`src/rtl/collective_switch_if.sv`:
```
// Flit-side bundle of the collective router crossbar: routed inputs with grant,
// registered direction outputs with downstream ready, and the drop counter.
interface collective_switch_if #(
  parameter int FLIT_SIZE = 82,
  parameter int M_IN      = 6,
  parameter int N_OUT     = 6,
  parameter int ROUTE_LEN = 3,
  parameter int CNT_W     = 16
);
  logic [M_IN*FLIT_SIZE-1:0]  in;
  logic [M_IN*ROUTE_LEN-1:0]  route_in;
  logic [M_IN-1:0]            in_valid;
  logic [M_IN-1:0]            in_avail;
  logic [N_OUT-1:0]           out_avail;
  logic [N_OUT-1:0]           out_valid;
  logic [N_OUT*FLIT_SIZE-1:0] out;
  logic [CNT_W-1:0]           drop_cnt;

  modport master (
    output in, route_in, in_valid, out_avail,
    input  in_avail, out_valid, out, drop_cnt
  );

  modport slave (
    input  in, route_in, in_valid, out_avail,
    output in_avail, out_valid, out, drop_cnt
  );
endinterface

```
`src/rtl/collective_switch.sv`:
```
// M_IN x N_OUT crossbar with per-output round-robin arbiters and one-entry output registers.
// Optional macro COLLECTIVE_REDUCE_EN: flagged flits to one output are summed into a single flit.
module collective_switch #(
  parameter int FLIT_SIZE = 82,
  parameter int M_IN      = 6,
  parameter int N_OUT     = 6,
  parameter int ROUTE_LEN = 3,
  parameter int DATA_W    = 64,
  parameter int CNT_W     = 16
) (
  input  logic                clk,
  input  logic                rst,
  collective_switch_if.slave  sw
);
  localparam int PTR_W = (M_IN > 1) ? $clog2(M_IN) : 1;

  if (DATA_W >= FLIT_SIZE) begin : g_chk_data_w
    $error("DATA_W must be less than FLIT_SIZE");
  end
  if (N_OUT < 1 || N_OUT > 6) begin : g_chk_n_out
    $error("N_OUT must be in 1..6");
  end

  function automatic logic [CNT_W-1:0] sat_add(input logic [CNT_W-1:0] a,
                                               input logic [PTR_W:0]   b);
    logic [CNT_W:0] s;
    s = {1'b0, a} + (CNT_W+1)'(b);
    return s[CNT_W] ? '1 : s[CNT_W-1:0];
  endfunction

  function automatic logic [PTR_W-1:0] wrap_inc(input logic [PTR_W-1:0] p);
    return (int'(p) == M_IN - 1) ? '0 : p + 1'b1;
  endfunction

  logic [N_OUT-1:0]     r_vld_p1;
  logic [FLIT_SIZE-1:0] r_flit_p1 [N_OUT];
  logic [PTR_W-1:0]     r_ptr [N_OUT];
  logic [CNT_W-1:0]     r_drop_cnt;

  logic [FLIT_SIZE-1:0] w_flit [M_IN];
  logic [ROUTE_LEN-1:0] w_route [M_IN];
  logic [M_IN-1:0]      w_req [N_OUT];
  logic [M_IN-1:0]      w_gnt [N_OUT];
  logic [M_IN-1:0]      w_illegal;
  logic [M_IN-1:0]      w_avail;
  logic [PTR_W:0]       w_drops;
  logic [N_OUT-1:0]     w_can_load;
  logic [N_OUT-1:0]     w_any;
  logic [PTR_W-1:0]     w_win [N_OUT];
  logic [FLIT_SIZE-1:0] w_load_flit [N_OUT];

  // Stage p0: decode routes into per-output request vectors and drops
  always_comb begin
    logic hit;
    w_illegal = '0;
    w_drops   = '0;
    for (int j = 0; j < N_OUT; j++) w_req[j] = '0;
    for (int i = 0; i < M_IN; i++) begin
      w_flit[i]  = sw.in[i*FLIT_SIZE +: FLIT_SIZE];
      w_route[i] = sw.route_in[i*ROUTE_LEN +: ROUTE_LEN];
      hit = 1'b0;
      for (int j = 0; j < N_OUT; j++) begin
        w_req[j][i] = sw.in_valid[i] && (w_route[i] == ROUTE_LEN'(j + 1));
        hit = hit | w_req[j][i];
      end
      w_illegal[i] = sw.in_valid[i] & ~hit;
      if (w_illegal[i]) w_drops = w_drops + 1'b1;
    end
  end

  always_comb begin
    logic [PTR_W-1:0] idx;
    int               idx_i;
`ifdef COLLECTIVE_REDUCE_EN
    logic [DATA_W-1:0] sum;
    sum = '0;
`endif
    idx   = '0;
    idx_i = 0;
    for (int j = 0; j < N_OUT; j++) begin
      w_any[j]       = 1'b0;
      w_win[j]       = '0;
      w_gnt[j]       = '0;
      w_load_flit[j] = '0;
      w_can_load[j]  = !r_vld_p1[j] || sw.out_avail[j];
      for (int k = 0; k < M_IN; k++) begin
        idx_i = int'(r_ptr[j]) + k;
        if (idx_i >= M_IN) idx_i = idx_i - M_IN;
        idx = PTR_W'(idx_i);
        if (!w_any[j] && w_req[j][idx]) begin
          w_any[j] = 1'b1;
          w_win[j] = idx;
        end
      end
      if (w_any[j] && w_can_load[j]) begin
        w_gnt[j][w_win[j]] = 1'b1;
        w_load_flit[j]     = w_flit[w_win[j]];
`ifdef COLLECTIVE_REDUCE_EN
        // A flagged winner pulls in every flagged requester; unflagged ones wait
        if (w_flit[w_win[j]][FLIT_SIZE-1]) begin
          sum = '0;
          for (int i = 0; i < M_IN; i++) begin
            if (w_req[j][i] && w_flit[i][FLIT_SIZE-1]) begin
              w_gnt[j][i] = 1'b1;
              sum = sum + w_flit[i][DATA_W-1:0];
            end
          end
          w_load_flit[j][DATA_W-1:0] = sum;
        end
`endif
      end
    end
  end

  always_comb begin
    w_avail = w_illegal;
    for (int j = 0; j < N_OUT; j++) w_avail = w_avail | w_gnt[j];
    if (rst) w_avail = '0;
  end

  // Stage p1: output registers, arbiter pointers and drop counter
  always_ff @(posedge clk) begin
    if (rst) begin
      r_vld_p1   <= '0;
      r_drop_cnt <= '0;
      for (int j = 0; j < N_OUT; j++) begin
        r_ptr[j]     <= '0;
        r_flit_p1[j] <= '0;
      end
    end else begin
      for (int j = 0; j < N_OUT; j++) begin
        if (|w_gnt[j]) begin
          r_vld_p1[j]  <= 1'b1;
          r_flit_p1[j] <= w_load_flit[j];
          r_ptr[j]     <= wrap_inc(w_win[j]);
        end else if (sw.out_avail[j]) begin
          r_vld_p1[j]  <= 1'b0;
        end
      end
      r_drop_cnt <= sat_add(r_drop_cnt, w_drops);
    end
  end

  always_comb begin
    sw.out = '0;
    for (int j = 0; j < N_OUT; j++) sw.out[j*FLIT_SIZE +: FLIT_SIZE] = r_flit_p1[j];
  end

  assign sw.in_avail  = w_avail;
  assign sw.out_valid = r_vld_p1;
  assign sw.drop_cnt  = r_drop_cnt;
endmodule

```
`src/flat_wrapper.sv`:
```
// flat-port wrapper written by rule: the top's interface ports become plain ports
module collective_switch_flat 
#(
  parameter int FLIT_SIZE = 82,
  parameter int M_IN      = 6,
  parameter int N_OUT     = 6,
  parameter int ROUTE_LEN = 3,
  parameter int DATA_W    = 64,
  parameter int CNT_W     = 16
)
  (clk, rst, sw_in, sw_route_in, sw_in_valid, sw_out_avail, sw_in_avail, sw_out_valid, sw_out, sw_drop_cnt);
  collective_switch_if #(.FLIT_SIZE(FLIT_SIZE), .M_IN(M_IN), .N_OUT(N_OUT), .ROUTE_LEN(ROUTE_LEN), .CNT_W(CNT_W)) sw_i ();
  input  logic clk;
  input  logic rst;
  input wire logic [$bits(sw_i.in)-1:0] sw_in;
  input wire logic [$bits(sw_i.route_in)-1:0] sw_route_in;
  input wire logic [$bits(sw_i.in_valid)-1:0] sw_in_valid;
  input wire logic [$bits(sw_i.out_avail)-1:0] sw_out_avail;
  output wire logic [$bits(sw_i.in_avail)-1:0] sw_in_avail;
  output wire logic [$bits(sw_i.out_valid)-1:0] sw_out_valid;
  output wire logic [$bits(sw_i.out)-1:0] sw_out;
  output wire logic [$bits(sw_i.drop_cnt)-1:0] sw_drop_cnt;
  assign sw_i.in = sw_in;
  assign sw_i.route_in = sw_route_in;
  assign sw_i.in_valid = sw_in_valid;
  assign sw_i.out_avail = sw_out_avail;
  assign sw_in_avail = sw_i.in_avail;
  assign sw_out_valid = sw_i.out_valid;
  assign sw_out = sw_i.out;
  assign sw_drop_cnt = sw_i.drop_cnt;
  collective_switch #(.FLIT_SIZE(FLIT_SIZE), .M_IN(M_IN), .N_OUT(N_OUT), .ROUTE_LEN(ROUTE_LEN), .DATA_W(DATA_W), .CNT_W(CNT_W)) u_core (.clk(clk), .rst(rst), .sw(sw_i));
endmodule
```
`config.mk`:
```
export PLATFORM = ihp-sg13g2
export DESIGN_NAME = collective_switch_flat
export DESIGN_NICKNAME = d
export VERILOG_FILES = /design/src/rtl/collective_switch_if.sv /design/src/rtl/collective_switch.sv /design/src/flat_wrapper.sv
export SDC_FILE = /design/constraint.sdc
export NUM_CORES = 2
export LEC_CHECK = 0
export ABC_AREA = 1
export BUFFER_PORTS_ARGS = -buffer_cell sg13g2_buf_2
export CAP_MARGIN = 20
export CORE_MARGIN = 25
export CORE_UTILIZATION = 58
export DETAILED_ROUTE_END_ITERATION = 10
export GPL_ROUTABILITY_DRIVEN = 0
export PLACE_DENSITY = 0.87
export SLEW_MARGIN = 20
export SYNTH_ARGS = -nofsm -noshare
export SYNTH_HDL_FRONTEND = slang
export SYNTH_SLANG_ARGS = --single-unit
```
`constraint.sdc`:
```
create_clock -name clk -period 2.6 [get_ports clk]
set_input_delay 0.26 -clock clk [delete_from_list [all_inputs] [get_ports clk]]
set_output_delay 0.26 -clock clk [all_outputs]
set_load 0.1 [all_outputs]
```
`ihp-sg13g2_excerpts/config.mk`:
```
# Some lines of ihp-sg13g2/config.mk
# The design's config.mk overrides what is set with ?=.
export DONT_USE_CELLS += \
sg13g2_lgcp_1 \
sg13g2_sighold \
sg13g2_slgcp_1 \
sg13g2_dfrbp_2
export CORE_MARGIN ?= 17.5
export PLACE_DENSITY ?= 0.65
export MIN_ROUTING_LAYER    ?= Metal2
export MAX_ROUTING_LAYER    ?= Metal5
```
`ihp-sg13g2_excerpts/tech.lef`:
```
# Some lines of ihp-sg13g2/lef/sg13g2_tech.lef
LAYER Metal2
  TYPE ROUTING ;
  DIRECTION VERTICAL ;
  PITCH 0.48 ;
  WIDTH 0.20 ;
END Metal2
LAYER Metal3
  TYPE ROUTING ;
  DIRECTION HORIZONTAL ;
  PITCH 0.42 ;
  WIDTH 0.20 ;
END Metal3
LAYER Metal4
  TYPE ROUTING ;
  DIRECTION VERTICAL ;
  PITCH 0.48 ;
  WIDTH 0.20 ;
END Metal4
LAYER Metal5
  TYPE ROUTING ;
  DIRECTION HORIZONTAL ;
  PITCH 0.42 ;
  WIDTH 0.20 ;
END Metal5
# Some lines of ihp-sg13g2/lef/sg13g2_stdcell.lef
SITE CoreSite
  CLASS CORE ;
  SIZE 0.48 BY 3.78 ;
END CoreSite
```
`ihp-sg13g2_excerpts/setRC.tcl`:
```
# Some lines of ihp-sg13g2/setRC.tcl
# kohm/um and pF/um, for estimates until the routed wires are extracted.
set_layer_rc -layer Metal2 -resistance 2.53519E-03 -capacitance 1.69121E-04
set_layer_rc -layer Metal3 -resistance 1.54329E-03 -capacitance 1.82832E-04
set_layer_rc -layer Metal4 -resistance 6.31424E-04 -capacitance 1.66454E-04
set_layer_rc -layer Metal5 -resistance 6.84051E-04 -capacitance 8.57431E-05
set_wire_rc -signal -resistance 2.07259E-03 -capacitance 1.73072E-04
set_wire_rc -clock -resistance 2.48603E-03 -capacitance 1.44812E-04
```
`ihp-sg13g2_excerpts/cells.lib`:
```
/* An excerpt, not the whole library; the values are those that the flow read. Cells: for some kinds
   of gate, the type with the most instances after synthesis. Some cells of the worst setup path
   after synthesis are included. Some of that path's arcs have their delay table, with only the
   index points near the path's slews and loads. Further tables are examples, with their first few
   index points only. Everything else is left out. */
/* ihp-sg13g2/lib/sg13g2_stdcell_typ_1p20V_25C.lib */
library (sg13g2_stdcell_typ_1p20V_25C) {
  delay_model : table_lookup;
  capacitive_load_unit (1,pf);
  leakage_power_unit : "1pW";
  time_unit : "1ns";
  voltage_unit : "1V";
  nom_temperature : 25;
  nom_voltage : 1.2;
  operating_conditions (sg13g2_stdcell_typ_1p20V_25C) {
    process : 1;
    temperature : 25;
    voltage : 1.2;
  }
  power_lut_template (POWER_7x7ds1) {
    variable_1 : input_transition_time;
    variable_2 : total_output_net_capacitance;
  }
  lu_table_template (TIMING_DELAY_7x7ds1) {
    variable_1 : input_net_transition;
    variable_2 : total_output_net_capacitance;
  }
  cell (sg13g2_a21oi_1) {
    area : 9.072;
    cell_leakage_power : 114.477;
    pin (Y) {
      direction : "output";
      function : "!((A1*A2)+B1)";
      timing () {
        related_pin : "A2";
        timing_sense : negative_unate;
        timing_type : combinational;
        cell_rise (TIMING_DELAY_7x7ds1) {
          index_1 ("0.0186, 0.0966, 0.174");
          index_2 ("0.001, 0.0234");
          values ( \
            "0.0549455, 0.186451", \
            "0.0831245, 0.219637", \
            "0.100136, 0.247476" \
          );
        }
      }
    }
    pin (A1) {
      direction : "input";
      capacitance : 0.00301392;
      rise_capacitance : 0.00298592;
      fall_capacitance : 0.00304192;
    }
    pin (A2) {
      direction : "input";
      capacitance : 0.00304949;
      rise_capacitance : 0.00309582;
      fall_capacitance : 0.00300316;
    }
    pin (B1) {
      direction : "input";
      capacitance : 0.00287829;
      rise_capacitance : 0.0029488;
      fall_capacitance : 0.00280779;
    }
  }
  cell (sg13g2_and2_1) {
    area : 9.072;
    pin (X) {
      direction : "output";
      function : "(A*B)";
      timing () {
        related_pin : "B";
        timing_sense : positive_unate;
        timing_type : combinational;
        cell_fall (TIMING_DELAY_7x7ds1) {
          index_1 ("0.0186, 0.0966");
          index_2 ("0.001, 0.0234, 0.039");
          values ( \
            "0.0614448, 0.117965, 0.153018", \
            "0.0973659, 0.155017, 0.190214" \
          );
        }
      }
    }
    pin (A) {
      direction : "input";
      capacitance : 0.00254256;
      rise_capacitance : 0.00254437;
      fall_capacitance : 0.00254074;
    }
    pin (B) {
      direction : "input";
      capacitance : 0.00253612;
      rise_capacitance : 0.0025895;
      fall_capacitance : 0.00248274;
    }
  }
  cell (sg13g2_buf_2) {
    area : 9.072;
    pin (X) {
      direction : "output";
      function : "A";
      timing () {
        related_pin : "A";
        timing_sense : positive_unate;
        timing_type : combinational;
        cell_rise (TIMING_DELAY_7x7ds1) {
          index_1 ("0.0186, 0.0966");
          index_2 ("0.001, 0.0468");
          values ( \
            "0.0560683, 0.126202", \
            "0.0935084, 0.164723" \
          );
        }
      }
    }
    pin (A) {
      direction : "input";
      capacitance : 0.00261926;
      rise_capacitance : 0.002663;
      fall_capacitance : 0.00257552;
    }
  }
  cell (sg13g2_nand2_1) {
    area : 7.2576;
    cell_leakage_power : 81.2456;
    pin (Y) {
      direction : "output";
      function : "!(A*B)";
      timing () {
        related_pin : "A";
        timing_sense : negative_unate;
        timing_type : combinational;
        cell_fall (TIMING_DELAY_7x7ds1) {
          index_1 ("0.0966, 0.174");
          index_2 ("0.001, 0.0234, 0.039");
          values ( \
            "0.0529312, 0.165599, 0.230177", \
            "0.0657727, 0.201198, 0.27019" \
          );
        }
      }
    }
    pin (A) {
      direction : "input";
      capacitance : 0.00288593;
      rise_capacitance : 0.00292764;
      fall_capacitance : 0.00284422;
    }
    pin (B) {
      direction : "input";
      capacitance : 0.00297812;
      rise_capacitance : 0.00309603;
      fall_capacitance : 0.0028602;
    }
  }
  cell (sg13g2_nor4_1) {
    area : 10.8864;
    pin (Y) {
      direction : "output";
      function : "!(A+B+C+D)";
      timing () {
        related_pin : "C";
        timing_sense : negative_unate;
        timing_type : combinational;
        cell_rise (TIMING_DELAY_7x7ds1) {
          index_1 ("0.0186, 0.0966, 0.174");
          index_2 ("0.001, 0.0234");
          values ( \
            "0.0976314, 0.364548", \
            "0.121566, 0.390387", \
            "0.138547, 0.414868" \
          );
        }
      }
    }
    pin (A) {
      direction : "input";
      capacitance : 0.00298675;
      rise_capacitance : 0.0029524;
      fall_capacitance : 0.00302109;
    }
    pin (B) {
      direction : "input";
      capacitance : 0.003003;
      rise_capacitance : 0.00299387;
      fall_capacitance : 0.00301212;
    }
    pin (C) {
      direction : "input";
      capacitance : 0.00297233;
      rise_capacitance : 0.00298617;
      fall_capacitance : 0.00295848;
    }
    pin (D) {
      direction : "input";
      capacitance : 0.00283259;
      rise_capacitance : 0.00292446;
      fall_capacitance : 0.00274073;
    }
  }
  cell (sg13g2_o21ai_1) {
    area : 9.072;
    cell_leakage_power : 126.64;
    pin (Y) {
      direction : "output";
      function : "!((A1+A2)*B1)";
      internal_power () {
        related_pin : "B1";
        rise_power (POWER_7x7ds1) {
          index_1 ("0.0186, 0.0966, 0.174");
          index_2 ("0.001, 0.0234, 0.039");
          values ( \
            "0.00172614, 0.00224959, 0.00224182", \
            "0.00156982, 0.00200902, 0.00204874", \
            "0.00172095, 0.00186158, 0.00200056" \
          );
        }
      }
    }
    pin (A1) {
      direction : "input";
      capacitance : 0.00337155;
      rise_capacitance : 0.00346418;
      fall_capacitance : 0.00327892;
    }
    pin (A2) {
      direction : "input";
      capacitance : 0.0033406;
      rise_capacitance : 0.00352754;
      fall_capacitance : 0.00315366;
    }
    pin (B1) {
      direction : "input";
      capacitance : 0.00320963;
      rise_capacitance : 0.00329962;
      fall_capacitance : 0.00311964;
    }
  }
}
```
* Cells and area after synthesis, for the excerpt's cell types *
cells by type
  cell                           number  total area (um^2)
  o21ai_1                        1787    16211.7
  nand2_1                        1414    10262.2
  a21oi_1                        943     8554.9
  buf_2                          261     2367.8
  nor4_1                         9       98.0
  and2_1                         8       72.6
  types not in the excerpt (29)  3279    49724.5
  total                          7701    87291.7

* Cell delays on the worst setup path before layout *
Ideal clock, no wire load.

launch
  kind = input port to output port
  input arrival = 0.2600 ns

arc by arc
  cell      arc     edge in and out  input slew (ns)  load (pF)  arc delay (ns)
  buf_2     A->X    rise->rise       0.0000           0.0150     0.0685
  inv_1     A->Y    rise->fall       0.0414           0.0060     0.0390
  nor4_1    C->Y    fall->rise       0.0290           0.0059     0.1588
  nand2_1   A->Y    rise->fall       0.1602           0.0031     0.0759
  o21ai_1   B1->Y   fall->rise       0.0554           0.0081     0.0651
  nand2_1   A->Y    rise->fall       0.1233           0.0060     0.0841
  nand3_1   C->Y    fall->rise       0.0638           0.0059     0.0649
  inv_1     A->Y    rise->fall       0.0520           0.0054     0.0408
  and2_1    B->X    fall->fall       0.0293           0.0058     0.0784
  nand2b_1  B->Y    fall->rise       0.0298           0.0105     0.0582
  nand3b_1  A_N->Y  rise->rise       0.0583           0.0023     0.0757
  buf_1     A->X    rise->rise       0.0340           0.0094     0.0808
  inv_1     A->Y    rise->fall       0.0484           0.0030     0.0330
  a21oi_1   A2->Y   fall->rise       0.0218           0.0025     0.0652
  and2_1    A->X    rise->rise       0.0508           0.0027     0.0847
  buf_2     A->X    rise->rise       0.0262           0.0089     0.0718
  inv_1     A->Y    rise->fall       0.0306           0.0057     0.0347
  nor2_1    B->Y    fall->rise       0.0262           0.0039     0.0547
  buf_4     A->X    rise->rise       0.0518           0.0152     0.1003
  buf_8     A->X    rise->rise       0.0339           0.0518     0.0832
  buf_4     A->X    rise->rise       0.0395           0.0306     0.1063
  inv_1     A->Y    rise->fall       0.0479           0.0028     0.0324
  nor3_1    C->Y    fall->rise       0.0211           0.0030     0.0736
  nor4_1    C->Y    rise->fall       0.0797           0.0028     0.0580
  nor2_1    B->Y    fall->rise       0.0481           0.1000     0.6222

end of the path
  data arrival time = 2.5704 ns
  required time = 2.3400 ns
  path slack = -0.2304 ns

==> impl_metrics.csv <==
group,metric,value,unit
layout,syn2layout_area_growth,31.8,%
sta,worst_slew_margin_rel,82.2,%
layout,share_of_cells_above_drive_strength_1,22.0,%
outcome,failed_checks,"fanout limit, setup timing",
worst_setup_path,worst-endpoint-required,2.34,ns
worst_hold_path,min_path_type,"primary input to flip-flop",
worst_setup_path,worstSetupStartpointType,"flip-flop",
clock_tree,cts_hold_buf,0,
place,place_inst,9656,
sta,fanout_violations,1,
worst_setup_path,crit_path_cell_trace,"nor2_2 > buf_2 > a21oi_1 > inv_1 > nor2_1 > a22oi_1 > o21ai_1 > nor2b_2 > buf_1 > nor2b_2 > nor3_2 > nand2_2 > nand2_2 > buf_8 > buf_1 > nor4_2 > nor4_2 > buf_2 > nor2_2 > buf_16",
yosys,syn-instance-count,7701,
layout,fin_cells,9938,
sta,tightest_slew,0.447,ns
layout,regArea,26100,um^2
detailed_routing,routed_len_inst,39.5,um
outcome,status,"complete, but fails checks",
yosys,synth_seq_area_share,29.9,%
place,buffer_ports.inserted,1043,
sta,fmax,300,MHz
detailed_routing,antenna_violating_nets_post_route,0,
global_route,global_route.usage.total,24.2,%
sta,layout_min_cycle_time,3.33,ns
worst_setup_path,critPathMaxFanout,5,
floorplan,design.portCount,1044,
worst_setup_path,criticalPathCategory,"flip-flop to output port",
place,place_ws,-0.514,ns
sta,maxSlewViolCount,0,
layout,layout.cell_area.non_filler,115000,um^2
global_route,initial_antenna_violation_count,3,
yosys,synthesis.area_per_instance,11.3,um^2
floorplan,initial_utilization,58.5,%
layout,total_area_of_multi_input_combinational_cells,47700,um^2
detailed_routing,drt_pass1_iterations,7,
yosys,synthTopCellsByArea,"sg13g2_dfrbpq_1, sg13g2_o21ai_1, sg13g2_nand2_1, sg13g2_a21oi_1, sg13g2_nand3_1",
clock_tree,clock_tree.root_cell,"sg13g2_buf_16",
worst_setup_path,ff2ff_setup_slack,-0.68,ns
clock_tree,cts_max_path_buffers,3,
global_route,first_global_vias,62200,
yosys,postSynthRegisterBits,532,
global_route,grt_max_degree,17,
layout,finish.net_count,10400,
sta,clock_skew,0.0136,ns
clock_tree,tritoncts,"done",
worst_setup_path,critPathArrivalTime,3.07,ns
run,maximum_capacitance_violations,0,
worst_setup_path,cp-end-kind,"output port",
yosys,synthesis.area,87300,um^2
yosys,yosys_most_used_dff,"sg13g2_dfrbpq_1",
sta,finalSetupViolCount,483,
detailed_routing,via_count,72900,
layout,nFillCells,6110,
detailed_routing,routed_wirelength,392000,um
yosys,synth.yosys.warnings,3,
clock_tree,clock_tree.htree_level_count,4,
sta,rsz_0062_raised_after_global_routing,"true",
global_route,wire_length_of_the_first_global_routing_pass,520000,um
yosys,area_share_of_the_leading_cell_type_in_the_synthesized_netlist,29.9,%
floorplan,die-area,192000,um^2
floorplan,die_width,438,um
place,placed_cell_area,107000,um^2
clock_tree,clk_pin_slew,0.03,ns
worst_setup_path,max_stage_delay,0.23,ns
worst_setup_path,crit_path_top_delay_cell,"sg13g2_dfrbpq_2",
sta,min_period_over_period,128,%
yosys,distinct_cell_type_count_of_the_synthesized_netlist,35,
floorplan,die-height,438,um
clock_tree,tritoncts_num_sinks,532,
floorplan,num_rows,102,
sta,final-hold-violation-count,0,
place,dp_hpwl,297000,um
floorplan,core_footprint,149000,um^2
detailed_routing,drt_first_iter_violations,11600,
detailed_routing,drc,0,
global_route,global_route.overflow_total,0,
clock_tree,worstSkewPairLatency,0.36,ns
floorplan,nWellTaps,0,
yosys,synth_top_cell_by_area,"sg13g2_dfrbpq_1",
clock_tree,cts_made_buffers,84,
sta,final_critical_path_setup_slack,-0.734,ns
detailed_routing,vias_per_cell,7.34,
## Yosys cell counts, types with 10 or more instances
cell type,number
sg13g2_buf_8,77
sg13g2_inv_1,746
sg13g2_a221oi_1,91
sg13g2_buf_1,547
sg13g2_buf_4,130
sg13g2_nand2b_1,73
sg13g2_nor2_1,249
sg13g2_nand2_1,1414
sg13g2_inv_2,11
sg13g2_nor2b_1,24
sg13g2_nor2_2,12
sg13g2_nor3_1,86
sg13g2_nand2_2,18
sg13g2_nand4_1,57
sg13g2_buf_2,261
sg13g2_a21oi_2,10
sg13g2_a22oi_1,121
sg13g2_o21ai_1,1787
sg13g2_a21oi_1,943
sg13g2_dfrbpq_1,532
sg13g2_nand3_1,463
## through the flow
step                      setup TNS [ns]  util [%]  hold slack (ns)
after floorplan                        0         -            0.312
after global placement            -21.93      71.5            0.288
after detailed placement          -58.02      71.5            0.290
after CTS                          -1.18      75.5           0.0544
after global routing              -91.62      77.0           0.0480
final                             -70.15      77.0            0.136
## what timing repair did
| item | 4_1_cts | 5_1_grt |
|---|---|---|
| endpoints found under the hold margin | 0 | 0 |
| endpoints found under the setup margin | 350 | 524 |
| setup buffers | 124 | 88 |
| pin swaps | 71 | 125 |
| cloned | 0 | 0 |
| resized for setup | 163 | 287 |
## layer usage
metal / global-route usage [%] / wire (um) / vias to the layer above
Metal1: - / - / 29900
Metal2: 52.0 / 137000 / 31800
Metal3: 37.4 / 158000 / 9889
Metal4: 7.94 / 84000 / 1348
Metal5: 1.25 / 12600 / -
## sequential cells by signal, indices dropped and copies added (netlist names)
| signal | flops |
|---|---|
| u_core.sw.drop_cnt | 16 |
| u_core.r_ptr | 18 |
| u_core.sw.out_valid | 6 |
| u_core.r_flit_p1 | 492 |
## worst max-delay path, delay by kind of cell (launching register included)
family                 cells  cell delay [ns]
and+or+nand+nor           10             1.31
buffers and inverters      7             0.77
AOI/OAI and AO/OA          3             0.40
DFF                        1             0.23
## worst paths after layout
check                                 from                  endpoint  cells after the start
setup / recovery        u_core.r_ptr[0][0]            sw_in_avail[1]                     20
hold / removal             sw_out_avail[1]    u_core.sw.out_valid[1]                      3
setup reg to reg        u_core.r_ptr[0][0]    u_core.sw.out_valid[0]                     30
hold reg to reg   u_core.r_flit_p1[0][391]  u_core.r_flit_p1[0][391]                      2
## cell type report
type | count | area share, %
multi-input cells | 5389 | 41.5
tie cells | 532 | 3.36
repair buffers | 2623 | 24.9
clock inverters | 1 | 0.00946
flip-flops and latches | 532 | 22.7
diodes | 1 | 0.00473
clock buffers | 97 | 3.82
inverters | 763 | 3.75
## layout by cell type, fill, tap and decap left out, types with 9 or more instances in the layout
master | netlist | final
sg13g2_a21oi_1 | 943 | 919
sg13g2_a21oi_2 | 10 | 34
sg13g2_a221oi_1 | 91 | 91
sg13g2_a22oi_1 | 121 | 121
sg13g2_buf_1 | 547 | 812
sg13g2_buf_16 | 1 | 154
sg13g2_buf_2 | 261 | 1354
sg13g2_buf_4 | 130 | 167
sg13g2_buf_8 | 77 | 233
sg13g2_dfrbpq_1 | 532 | 516
sg13g2_dfrbpq_2 | 0 | 16
sg13g2_inv_1 | 746 | 718
sg13g2_inv_2 | 11 | 30
sg13g2_inv_4 | 6 | 12
sg13g2_nand2_1 | 1414 | 1373
sg13g2_nand2_2 | 18 | 59
sg13g2_nand2b_1 | 73 | 70
sg13g2_nand3_1 | 463 | 463
sg13g2_nand4_1 | 57 | 57
sg13g2_nor2_1 | 249 | 196
sg13g2_nor2_2 | 12 | 65
sg13g2_nor2b_2 | 4 | 22
sg13g2_nor3_1 | 86 | 65
sg13g2_nor3_2 | 3 | 24
sg13g2_o21ai_1 | 1787 | 1787
sg13g2_tiehi | 1 | 532
sg13g2_xnor2_1 | 9 | 9
## logic make-up (layout without fill, tap and decap cells)
| kind of cell | Yosys count | count (layout) | share of synthesized area (%) |
|---|---|---|---|
| buffers and inverters | 1779 | 3484 | 16.4 |
| xor gates and xnor gates | 9 | 9 | 0.150 |
| and+or+nand+nor | 2425 | 2425 | 22.0 |
| AOI/OAI and AO/OA | 2954 | 2954 | 31.6 |
| DFF | 532 | 532 | 29.9 |
| other | 1 | 533 | 0.00831 |
| muxes | 1 | 1 | 0.0208 |
Power is left out: the tool's default activity adds up to more than one toggle a clock period on the data nets, which glitch-free logic cannot reach.
